--- config.mk ---
export PLATFORM = ihp-sg13g2
export DESIGN_NAME = sram_lsu_bridge
export DESIGN_NICKNAME = d
export VERILOG_FILES = /design/src/rtl/sram_lsu_bridge.sv
export SDC_FILE = /design/constraint.sdc
export NUM_CORES = 1
export LEC_CHECK = 0
export BUFFER_PORTS_ARGS = -buffer_cell sg13g2_buf_1
export CORE_MARGIN = 25
export CORE_UTILIZATION = 57
export CTS_BUF_LIST = sg13g2_buf_16
export DETAILED_ROUTE_END_ITERATION = 7
export PLACE_DENSITY = 0.95
export SKIP_CTS_REPAIR_TIMING = 1
export SYNTH_ARGS = -nofsm -noshare
export SYNTH_HDL_FRONTEND = slang
export SYNTH_SLANG_ARGS = --single-unit
--- constraint.sdc ---
create_clock -name clk -period 1.6 [get_ports clk]
set_input_delay 0.08 -clock clk [delete_from_list [all_inputs] [get_ports clk]]
set_output_delay 0.08 -clock clk [all_outputs]
set_load 0.01 [all_outputs]
--- src/rtl/sram_lsu_bridge.sv ---
// Load/store bridge from the core memory stage to a single-port word-addressed SRAM.
// One request at a time: IDLE -> ACCESS (sel/ack handshake) -> RESP -> IDLE.
module sram_lsu_bridge #(
  parameter int ADDR_WIDTH = 32,
  parameter int TIMEOUT    = 15
) (
  input  logic                  clk,
  input  logic                  rst,
  input  logic                  req_valid,
  output logic                  req_ready,
  input  logic                  req_we,
  input  logic [1:0]            req_size,
  input  logic                  req_unsigned,
  input  logic [ADDR_WIDTH-1:0] req_addr,
  input  logic [31:0]           req_wdata,
  output logic                  resp_valid,
  output logic                  resp_err,
  output logic [31:0]           resp_rdata,
  output logic                  mem_sel,
  output logic                  mem_we,
  output logic [3:0]            mem_byte_en,
  output logic [ADDR_WIDTH-1:0] mem_addr,
  output logic [31:0]           mem_din,
  input  logic [31:0]           mem_dout,
  input  logic                  mem_ack
);

  typedef enum logic [1:0] {IDLE, ACCESS, RESP} state_t;

  localparam logic [7:0] TMO = 8'(TIMEOUT);

  state_t                  state_q, state_d;
  logic [7:0]              cnt_q, cnt_d;
  logic                    first_q, first_d;
  logic                    err_q, err_d;
  logic [ADDR_WIDTH-1:0]   addr_q;
  logic [3:0]              be_q;
  logic [31:0]             din_q;
  logic                    we_q;
  logic [1:0]              size_q;
  logic                    uns_q;
  logic [1:0]              lane_q;
  logic [31:0]             rdata_q;
  logic                    accept;
  logic                    bad_req;
  logic                    capture;
  logic                    in_access;

  function automatic logic [3:0] lane_en(input logic [1:0] size, input logic [1:0] lo);
    case (size)
      2'b00:   lane_en = 4'b0001 << lo;
      2'b01:   lane_en = lo[1] ? 4'b1100 : 4'b0011;
      default: lane_en = 4'b1111;
    endcase
  endfunction

  function automatic logic [31:0] store_rep(input logic [1:0] size, input logic [31:0] w);
    case (size)
      2'b00:   store_rep = {4{w[7:0]}};
      2'b01:   store_rep = {2{w[15:0]}};
      default: store_rep = w;
    endcase
  endfunction

  function automatic logic [31:0] load_fmt(input logic [1:0] size, input logic uns,
                                           input logic [1:0] lane, input logic [31:0] d);
    logic        [7:0]  b;
    logic        [15:0] h;
    logic signed [7:0]  bs;
    logic signed [15:0] hs;
    b  = 8'(d >> {lane, 3'b000});
    h  = lane[1] ? d[31:16] : d[15:0];
    bs = b;
    hs = h;
    case (size)
      2'b00:   load_fmt = uns ? {24'd0, b} : 32'(bs);
      2'b01:   load_fmt = uns ? {16'd0, h} : 32'(hs);
      default: load_fmt = d;
    endcase
  endfunction

  assign req_ready = (state_q == IDLE) & ~rst;
  assign accept    = req_valid & req_ready;
  assign bad_req   = (req_size == 2'b11)
                   | ((req_size == 2'b01) & req_addr[0])
                   | ((req_size == 2'b10) & (req_addr[1:0] != 2'b00));

  always_comb begin
    state_d = state_q;
    cnt_d   = cnt_q;
    first_d = 1'b0;
    err_d   = err_q;
    capture = 1'b0;
    case (state_q)
      IDLE: begin
        if (accept) begin
          if (bad_req) begin
            state_d = RESP;
            err_d   = 1'b1;
          end else begin
            state_d = ACCESS;
            cnt_d   = 8'd0;
            first_d = 1'b1;
            err_d   = 1'b0;
          end
        end
      end
      ACCESS: begin
        // an ack on the timeout edge still completes the access cleanly
        if (mem_ack) begin
          state_d = RESP;
          err_d   = 1'b0;
          capture = 1'b1;
        end else begin
          cnt_d = cnt_q + 8'd1;
          if (cnt_q + 8'd1 == TMO) begin
            state_d = RESP;
            err_d   = 1'b1;
          end
        end
      end
      RESP:    state_d = IDLE;
      default: state_d = IDLE;
    endcase
  end

  always_ff @(posedge clk or posedge rst) begin
    if (rst) begin
      state_q <= IDLE;
      cnt_q   <= 8'd0;
      first_q <= 1'b0;
      err_q   <= 1'b0;
    end else begin
      state_q <= state_d;
      cnt_q   <= cnt_d;
      first_q <= first_d;
      err_q   <= err_d;
    end
  end

  always_ff @(posedge clk) begin
    if (accept) begin
      addr_q  <= req_addr >> 2;
      be_q    <= lane_en(req_size, req_addr[1:0]);
      din_q   <= store_rep(req_size, req_wdata);
      we_q    <= req_we;
      size_q  <= req_size;
      uns_q   <= req_unsigned;
      lane_q  <= req_addr[1:0];
      rdata_q <= 32'd0;
    end else if (capture) begin
      rdata_q <= we_q ? 32'd0 : load_fmt(size_q, uns_q, lane_q, mem_dout);
    end
  end

  // outputs decode straight from state so reset drops sel/we without waiting for a clock
  assign in_access   = (state_q == ACCESS);
  assign mem_sel     = in_access;
  assign mem_we      = in_access & first_q & we_q;
  assign mem_byte_en = in_access ? be_q : 4'd0;
  assign mem_addr    = in_access ? addr_q : '0;
  assign mem_din     = in_access ? din_q : 32'd0;
  assign resp_valid  = (state_q == RESP);
  assign resp_err    = resp_valid & err_q;
  assign resp_rdata  = resp_valid ? rdata_q : 32'd0;

endmodule

==> results of run 1 <==
-- power groups by stage --
stage	clock network [mW]	registers (mW)	logic [mW]
after CTS	5.92	5.00	1.34
after floorplan	0	4.87	1.04
after detailed placement	0	5.00	1.27
after global routing	6.11	5.05	1.57
after global placement	0	4.97	1.22
final	5.96	5.01	1.46
-- cell families (layout without fill, tap and decap cells) --
group / Yosys count / count (layout) / synth area share [%]
buf+inv: 63 / 372 / 6.30
simple gates: 239 / 239 / 18.4
other cells: 2 / 106 / 0.129
mux: 61 / 61 / 10.2
flops: 116 / 116 / 50.3
xor+xnor: 1 / 1 / 0.129
compound gates: 153 / 153 / 14.6
-- metal layers --
| layer | vias up | share of wire [%] | global-route usage, % |
|---|---|---|---|
| Metal1 | 3032 | - | - |
| Metal2 | 3190 | 49 | 31.8 |
| Metal3 | 583 | 39 | 16.8 |
| Metal4 | 16 | 12 | 0.966 |
| Metal5 | - | 0.18 | 0 |
-- through the flow --
stage | hold WS (ns) | setup WS [ns] | instance area [um2] | TNS, ns | std cells
after floorplan | 0.162 | 0.638 | 12000 | 0 | 739
after global routing | -0.0151 | -0.00565 | 16200 | -0.00565 | 1048
after detailed placement | 0.268 | 0.301 | 13500 | 0 | 962
after global placement | 0.262 | 0.376 | 13500 | 0 | 962
after CTS | -0.0344 | 0.00233 | 15700 | 0 | 1023
final | 0.00426 | 0.107 | 16200 | 0 | 1048
-- worst reg2reg max path, stage delays in order, from the launching register on --
cell and delay, ns:
dfrbpq_1 0.23, nor3_2 0.18, and2_1 0.26, buf_1 0.25, buf_2 0.21, mux2_1 0.19
-- cells in the final DEF (no fill, tap or decap), types with 2 or more instances in the layout --
master,instances
nor2_2,3
nand3b_1,2
dlygate4sd3_1,25
buf_16,49
tiehi,104
nor2b_1,21
nor4_1,2
mux2_1,59
dfrbpq_1,116
nand2b_1,12
inv_1,16
a21o_1,13
mux4_1,2
nor3_1,2
nor2_1,16
o21ai_1,47
nand3_1,2
buf_1,274
and3_1,2
a21oi_1,40
a221oi_1,31
tielo,2
a22oi_1,21
and2_1,103
and4_1,2
or2_1,3
inv_4,2
buf_2,4
nor3_2,2
nand2_1,64
buf_8,2
-- synth_stat cells, drive strengths merged --
master,instances,area [um2]
inv,6,43.5
tielo,1,7.26
mux4,2,76.2
o21ai,47,426
nand4,1,10.9
a21o,13,165
tiehi,1,7.26
nor4,2,21.8
nor2,19,149
or2,3,27.2
a22oi,21,228
nor2b,21,191
nand3b,2,25.4
and2,103,934
nor3,4,50.8
nand3,2,18.1
xnor2,1,14.5
nand2b,13,118
mux2,59,1070
and4,2,29.0
buf,57,668
dfrbpq,116,5680
a221oi,31,450
a21oi,41,377
nand2,65,475
and3,2,25.4
-- worst paths after layout --
check	from	to	slack [ns]	cells past startpoint
worst max-delay path	state_q[0]	mem_din[4]	0.11	7
worst min-delay path	req_addr[7]	addr_q[5]	0.004	2
worst max register to register	state_q[0]	addr_q[14]	0.16	5
worst min register to register	din_q[29]	din_q[29]	0.28	2
max in group asynchronous	rst	cnt_q[4]	1.08	3
min in group asynchronous	rst	cnt_q[7]	0.19	2
-- state kept, by name, summed over array words and instances (netlist names), 2 cells and up --
signal,flops
din_q,32
size_q,2
cnt_q,8
state_q,2
rdata_q,32
be_q,4
lane_q,2
addr_q,30
-- cell type report --
| class | instances | area, um2 | share of cell area [%] |
|---|---|---|---|
| clock buffer | 49 | 2220 | 13.8 |
| clock inverter | 12 | 65.3 | 0.404 |
| inverter | 6 | 43.5 | 0.270 |
| multi-input combinational | 454 | 4890 | 30.3 |
| sequential | 116 | 5680 | 35.2 |
| tie | 106 | 769 | 4.76 |
| timing repair buffer | 305 | 2480 | 15.4 |
==> impl_metrics.py, run 1 <==
metrics = {
    "power": {
        "vdd_drop_max_mv": 14.7,
        "swShare_pct": 21.0,
        "finalPower_mw": 12.4,
        "seqPwrFrac_pct": 40.3,
        "power.leakage_nw": 355,
        "p_int_mw": 9.82,
        "switchingPower_mw": 2.61,
        "p_per_area_mw_per_mm2": 769,
        "power_frac_comb_pct": 11.7,
        "clkPwrFrac_pct": 47.9,
    },
    "synth": {
        "ys_ff_latch": 116,
        "avgSynthCellArea_um2": 17.8,
        "yosys_warnings": 1,
        "synth_area_mm2": 0.0113,
        "synth_cells": 635,
        "yosysUniqueCellTypes": 34,
        "synth_seq_area_share_pct": 50.3,
    },
    "global_route": {
        "antenna_found_initial": 0,
        "grt_max_degree": 17,
        "grt_pass1_vias": 6190,
        "grt-ovfl-total": 0,
        "grt_usage_pct": 11.9,
        "grt_pass1_wl_um": 48200,
    },
    "run": {
        "cap_violations": 0,
    },
    "floorplan": {
        "core_area_mm2": 0.0191,
        "dieArea_mm2": 0.0364,
        "taps": 0,
        "num_rows": 36,
        "ios": 209,
        "die_w_um": 191,
        "die_y_um": 191,
        "start_util_pct": 59.2,
    },
    "route": {
        "vias": 6821,
        "wl_metal2_um": 17800,
        "drtPass1Iterations": 5,
        "routedWlPerCell_um": 34.7,
        "drc_errors": 0,
        "antenna_left": 0,
        "wl_metal3_um": 14200,
        "drt_wl_total_um": 36300,
        "routed_via_density": 6.51,
        "route.metal4.wl_um": 4200,
        "drt_iter0_markers": 719,
    },
    "clocking": {
        "htree_levels": 5,
        "clock_latency_ns": 0.28,
        "cts.clk_slew.worst_paths_ns": 0.02,
        "clock_sinks": 116,
        "numCtsBuffers": 49,
        "cts-root-buf": "buf_16",
        "cts_buffer_depth": 3,
        "cts_tree": "done",
    },
    "setup_path": {
        "slowest_stage": "dfrbpq_1",
        "crit_type": "reg2out",
        "crit_path_frequent_cell": "buf_1",
        "cpPeakStageDelay_ns": 0.25,
        "crit_family": "buffers and inverters",
        "cp_data_required_time_ns": 1.52,
        "cp.arrival_ns": 1.41,
        "path_max_fanout": 8,
        "crit_chain": "nand2b_2 -> inv_4 -> buf_1 -> buf_2 -> buf_1 -> and2_1 -> buf_1",
        "cp-start-kind": "register",
        "critPathCaptureType": "output port",
        "cp_num_buf_inv": 5,
    },
    "layout": {
        "fin_nets": 1142,
        "drive_gt1_share_pct": 6.20,
        "diodes": 0,
        "nFillCells": 559,
        "area_growth_pct": 43.0,
        "final_core_util_pct": 84.7,
    },
    "timing": {
        "drv_fanout": 1,
        "finalClockSkew_ns": 0.00472,
        "drv_slew": 0,
        "period_needed_ns": 1.49,
        "relSlewSlack_pct": 79.4,
        "timing.fmax_ghz": 0.670,
        "hold_violations": 0,
        "tightest_slew_ns": 0.517,
        "setup_violations": 0,
        "period_share_pct": 93.3,
    },
    "run_status": {
        "violations": "fanout limit",
        "status": "complete, but fails checks",
    },
    "place": {
        "dpl.hpwl_um": 22400,
        "portBuffers": 206,
        "place_congestion": 0.609,
    },
    "worst_hold_path": {
        "hold_path.class": "in2reg",
    },
}
No activity file was read; power rests on OpenSTA's default activity.
==> inputs of run 2 (changes only) <==
--- a/config.mk
+++ b/config.mk
@@ -6,8 +6,10 @@
 export NUM_CORES = 1
 export LEC_CHECK = 0
 export BUFFER_PORTS_ARGS = -buffer_cell sg13g2_buf_1
+export CELL_PAD_IN_SITES_DETAIL_PLACEMENT = 1
+export CELL_PAD_IN_SITES_GLOBAL_PLACEMENT = 1
 export CORE_MARGIN = 25
-export CORE_UTILIZATION = 57
+export CORE_UTILIZATION = 45
 export CTS_BUF_LIST = sg13g2_buf_16
 export DETAILED_ROUTE_END_ITERATION = 7
 export PLACE_DENSITY = 0.95
==> impl_metrics.py, run 2 (synthesized netlist as in run 1, its figures left out) <==
metrics = {
    "run_status": {
        "status": "complete, but fails checks",
        "violations": "fanout limit",
    },
    "layout": {
        "mostFrequentLayoutCell": "buf_1",
        "seqCellArea_mm2": 0.00568,
        "drive_gt1_share_pct": 6.72,
        "mostFrequentLayoutCells": "buf_1 (268), dfrbpq_1 (116), tiehi (104), and2_1 (103), nand2_1 (64)",
        "multiInputGateArea_mm2": 0.00489,
        "fin_nets": 1150,
        "reg_top3": "din_q (32), rdata_q (32), addr_q (30)",
        "area_growth_pct": 44.4,
        "nFillCells": 1555,
        "diodes": 0,
    },
    "timing": {
        "drv_fanout": 1,
        "relSlewSlack_pct": 81.4,
        "period_needed_ns": 1.46,
        "setup_tns_ns": 0,
        "hold_violations": 0,
        "tightest_slew_ns": 0.466,
        "setup_violations": 0,
        "rsz0062_at_grt": "false",
        "period_share_pct": 91.3,
        "finalClockSkew_ns": 0.0207,
        "drv_slew": 0,
        "timing.fmax_ghz": 0.684,
    },
    "place": {
        "place_congestion": 0.564,
        "portBuffers": 206,
        "dpl.hpwl_um": 25000,
    },
    "setup_path": {
        "crit_chain": "nand2b_2 -> inv_4 -> buf_1 -> buf_1 -> buf_2 -> and2_1 -> buf_1",
        "cp_num_buf_inv": 5,
        "rrSetupSlack_ns": 0.23,
        "cp_data_required_time_ns": 1.52,
        "r2r_cells": 5,
        "crit_path_frequent_cell": "buf_1",
        "crit_family": "buffers and inverters",
        "crit_type": "reg2out",
        "cp-start-kind": "register",
        "cpPeakStageDelay_ns": 0.20,
        "cp.arrival_ns": 1.38,
        "critPathCaptureType": "output port",
        "reg2reg_to": "rdata_q[10]",
        "r2r-start": "lane_q[1]",
        "path_max_fanout": 8,
        "slowest_stage": "dfrbpq_1",
    },
    "global_route": {
        "grt_max_degree": 17,
        "grt_pass1_vias": 6304,
        "grt-ovfl-total": 0,
        "grt_usage_pct": 10.3,
        "grt_pass1_wl_um": 49500,
        "antenna_found_initial": 0,
    },
    "power": {
        "power.leakage_nw": 526,
        "p_per_area_mw_per_mm2": 762,
        "vdd_drop_max_mv": 5.49,
        "finalPower_mw": 12.4,
    },
    "route": {
        "drt_iter0_markers": 479,
        "antenna_left": 0,
        "drc_errors": 0,
        "routed_via_density": 6.00,
        "routedWlPerCell_um": 34.8,
        "drt_wl_total_um": 36800,
        "drtPass1Iterations": 4,
        "vias": 6332,
    },
    "clocking": {
        "cts_buffer_depth": 3,
        "htree_levels": 5,
        "clock_latency_ns": 0.30,
        "clock_sinks": 116,
        "numCtsBuffers": 49,
        "cts.clk_slew.worst_paths_ns": 0.02,
        "cts-root-buf": "buf_16",
        "cts_tree": "done",
    },
    "worst_hold_path": {
        "hold_path_depth": 2,
        "holdCritStartpoint": "req_we",
        "worstHoldEndpoint": "we_q",
        "hold_path.class": "in2reg",
    },
    "floorplan": {
        "dieArea_mm2": 0.0434,
        "start_util_pct": 46.1,
        "core_area_mm2": 0.0245,
        "die_y_um": 208,
        "die_w_um": 208,
        "taps": 0,
        "num_rows": 41,
        "ios": 209,
    },
    "run": {
        "cap_violations": 0,
    },
}
[run 2: layer usage]
metal / track usage (%) / wire length [um]
Metal5: 0 / 40
Metal4: 0.360 / 2170
Metal3: 14.8 / 14300
Metal2: 27.6 / 20300
[run 2: power by group]
| group | switching, mW | internal [mW] | total [mW] |
|---|---|---|---|
| combinational | 0.789 | 0.668 | 1.46 |
| sequential | 0.273 | 4.71 | 4.99 |
| clock | 1.53 | 4.45 | 5.98 |
[run 2: worst max-delay path by stage]
| stage | start | to | depth (start not counted) |
|---|---|---|---|
| 3_3_place_gp | state_q[0] | din_q[7] | 5 |
| 4_1_cts | state_q[0] | mem_addr[27] | 7 |
| 2_1_floorplan | state_q[0] | addr_q[20] | 5 |
| 6_report | state_q[1] | mem_din[21] | 7 |
| 3_5_place_dp | state_q[0] | addr_q[29] | 5 |
| 5_1_grt | state_q[0] | mem_din[21] | 7 |
[run 2: area by class of cell]
| class | instances | share of cell area, % |
|---|---|---|
| clock buffer | 49 | 13.6 |
| clock inverter | 12 | 0.400 |
| inverter | 6 | 0.267 |
| multi-input combinational | 454 | 30.0 |
| sequential | 116 | 34.8 |
| tie | 106 | 4.72 |
| timing repair buffer | 313 | 16.2 |
[run 2: metrics by stage]
stage               instance area [um2]  std cells  util (%)  hold WS (ns)  setup WS, ns
floorplan                         12000        739         -         0.162         0.638
global placement                  13500        961      55.0         0.267         0.405
detailed placement                13500        961      55.0         0.271         0.304
CTS                               15700       1022      64.3       -0.0486        0.0286
global route                      16300       1056      66.6       0.00324        0.0114
finish                            16300       1056      66.6        0.0149         0.139
==> inputs of run 3 (changes only) <==
--- a/config.mk
+++ b/config.mk
@@ -5,7 +5,7 @@
 export SDC_FILE = /design/constraint.sdc
 export NUM_CORES = 1
 export LEC_CHECK = 0
-export BUFFER_PORTS_ARGS = -buffer_cell sg13g2_buf_1
+export BUFFER_PORTS_ARGS = -buffer_cell sg13g2_buf_2
 export CELL_PAD_IN_SITES_DETAIL_PLACEMENT = 1
 export CELL_PAD_IN_SITES_GLOBAL_PLACEMENT = 1
 export CORE_MARGIN = 25
==> impl_metrics.py, run 3 (synthesized netlist as in run 1, its figures left out) <==
metrics = {
    "power": {
        "swShare_pct": 21.1,
        "power_frac_comb_pct": 12.3,
        "switchingPower_mw": 2.64,
        "power.leakage_nw": 525,
        "seqPwrFrac_pct": 40.0,
        "p_int_mw": 9.88,
        "vdd_drop_max_mv": 9.20,
        "p_per_area_mw_per_mm2": 752,
        "clkPwrFrac_pct": 47.8,
    },
    "timing": {
        "hold_violations": 0,
        "finalWorstSetupSlack_ns": 0.101,
        "setup_violations": 0,
        "whs_ns": 0.0156,
        "drv_slew": 0,
        "finalClockSkew_ns": 0.00810,
        "period_needed_ns": 1.50,
        "setup_tns_ns": 0,
        "relSlewSlack_pct": 83.3,
        "drv_fanout": 1,
        "tightest_slew_ns": 0.418,
        "timing.fmax_ghz": 0.667,
        "period_share_pct": 93.7,
    },
    "layout": {
        "nFillCells": 1507,
        "mostFrequentLayoutCells": "buf_2 (217), dfrbpq_1 (116), tiehi (104), and2_1 (103), nand2_1 (64)",
        "reg_top3": "din_q (32), rdata_q (32), addr_q (30)",
        "area_growth_pct": 47.4,
        "diodes": 0,
        "mostFrequentLayoutCell": "buf_2",
        "drive_gt1_share_pct": 26.3,
        "fin_nets": 1146,
    },
    "floorplan": {
        "taps": 0,
        "die_y_um": 208,
        "die_w_um": 208,
        "num_rows": 41,
        "ios": 209,
        "core_area_mm2": 0.0245,
        "dieArea_mm2": 0.0434,
        "start_util_pct": 46.1,
    },
    "clocking": {
        "numCtsBuffers": 49,
        "clock_sinks": 116,
        "cts_tree": "done",
        "clock_latency_ns": 0.29,
        "cts.clk_slew.worst_paths_ns": 0.02,
        "cts_buffer_depth": 3,
        "htree_levels": 5,
        "cts-root-buf": "buf_16",
    },
    "setup_path": {
        "cp.arrival_ns": 1.42,
        "r2r_cells": 7,
        "cp-startpoint": "state_q[0]",
        "crit_type": "reg2out",
        "cp-start-kind": "register",
        "critPathCaptureType": "output port",
        "r2r-start": "state_q[1]",
        "path_max_fanout": 8,
        "cp_data_required_time_ns": 1.52,
        "rrSetupSlack_ns": 0.19,
    },
    "route": {
        "vias": 6440,
        "routed_via_density": 6.12,
        "antenna_left": 0,
        "drt_wl_total_um": 38000,
        "drt_iter0_markers": 498,
        "drc_errors": 0,
        "routedWlPerCell_um": 36.1,
        "drtPass1Iterations": 5,
    },
    "global_route": {
        "antenna_found_initial": 0,
        "grt_usage_pct": 10.5,
        "grt_pass1_wl_um": 49800,
        "grt-ovfl-total": 0,
        "grt_max_degree": 17,
        "grt_pass1_vias": 6325,
    },
    "place": {
        "portBuffers": 206,
        "dpl_worst_slack_ns": 0.255,
        "dpl.hpwl_um": 24900,
        "place_congestion": 0.561,
    },
    "run_status": {
        "violations": "fanout limit",
        "status": "complete, but fails checks",
    },
    "worst_hold_path": {
        "hold_path.class": "in2reg",
        "hold_path_depth": 3,
        "holdCritStartpoint": "req_wdata[25]",
    },
    "run": {
        "cap_violations": 0,
    },
}
==> run 3: cell types whose count changed in the layout (fill, tap and decap cells not counted), sizes merged <==
cell	change
buf	-4
==> run 3: metal layers <==
layer   GRT usage (%)  routed length, um
Metal2           28.4              21300
Metal3           14.6              14600
Metal4          0.534               2070
Metal5              0                  0
==> run 3: cell type report <==
class / instances / area [um2] / share of cell area [%]
Clock inverter: 12 / 65.3 / 0.392
Inverter: 6 / 43.5 / 0.262
Clock buffer: 49 / 2220 / 13.4
Multi-Input combinational cell: 454 / 4880 / 29.3
Sequential cell: 116 / 5680 / 34.1
Tie cell: 106 / 769 / 4.62
Timing Repair Buffer: 309 / 2980 / 17.9
==> run 3: power groups by stage <==
stage | clock network (mW) | logic [mW] | registers, mW
4_1_cts | 5.95 | 1.43 | 4.99
6_report | 5.98 | 1.54 | 5.00
5_1_grt | 6.15 | 1.65 | 5.06
3_3_place_gp | 0 | 1.30 | 4.97
2_1_floorplan | 0 | 1.04 | 4.87
3_5_place_dp | 0 | 1.36 | 4.99
==> run 3: through the flow <==
step | total power [mW] | std cells | util [%] | area (um2)
3_5_place_dp | 6.35 | 957 | 56.4 | 13800
5_1_grt | 12.9 | 1052 | 68.0 | 16600
4_1_cts | 12.4 | 1018 | 65.7 | 16100
3_3_place_gp | 6.27 | 957 | 56.4 | 13800
2_1_floorplan | 5.91 | 739 | - | 12000
6_report | 12.5 | 1052 | 68.0 | 16600
==> run 3: worst max-delay path, stage by stage (launching register included) <==
cell and delay, ns:
dfrbpq_1 0.23, nand2b_1 0.13, inv_4 0.06, buf_2 0.13, buf_2 0.17, buf_1 0.17
and2_1 0.14, buf_2 0.10
==> run 3: worst paths after layout <==
| path | to |
|---|---|
| hold reg to reg | be_q[1] |
| min in group asynchronous | err_q |
| setup / recovery | mem_addr[16] |
| setup reg to reg | rdata_q[17] |
| max in group asynchronous | cnt_q[6] |
| hold / removal | din_q[25] |
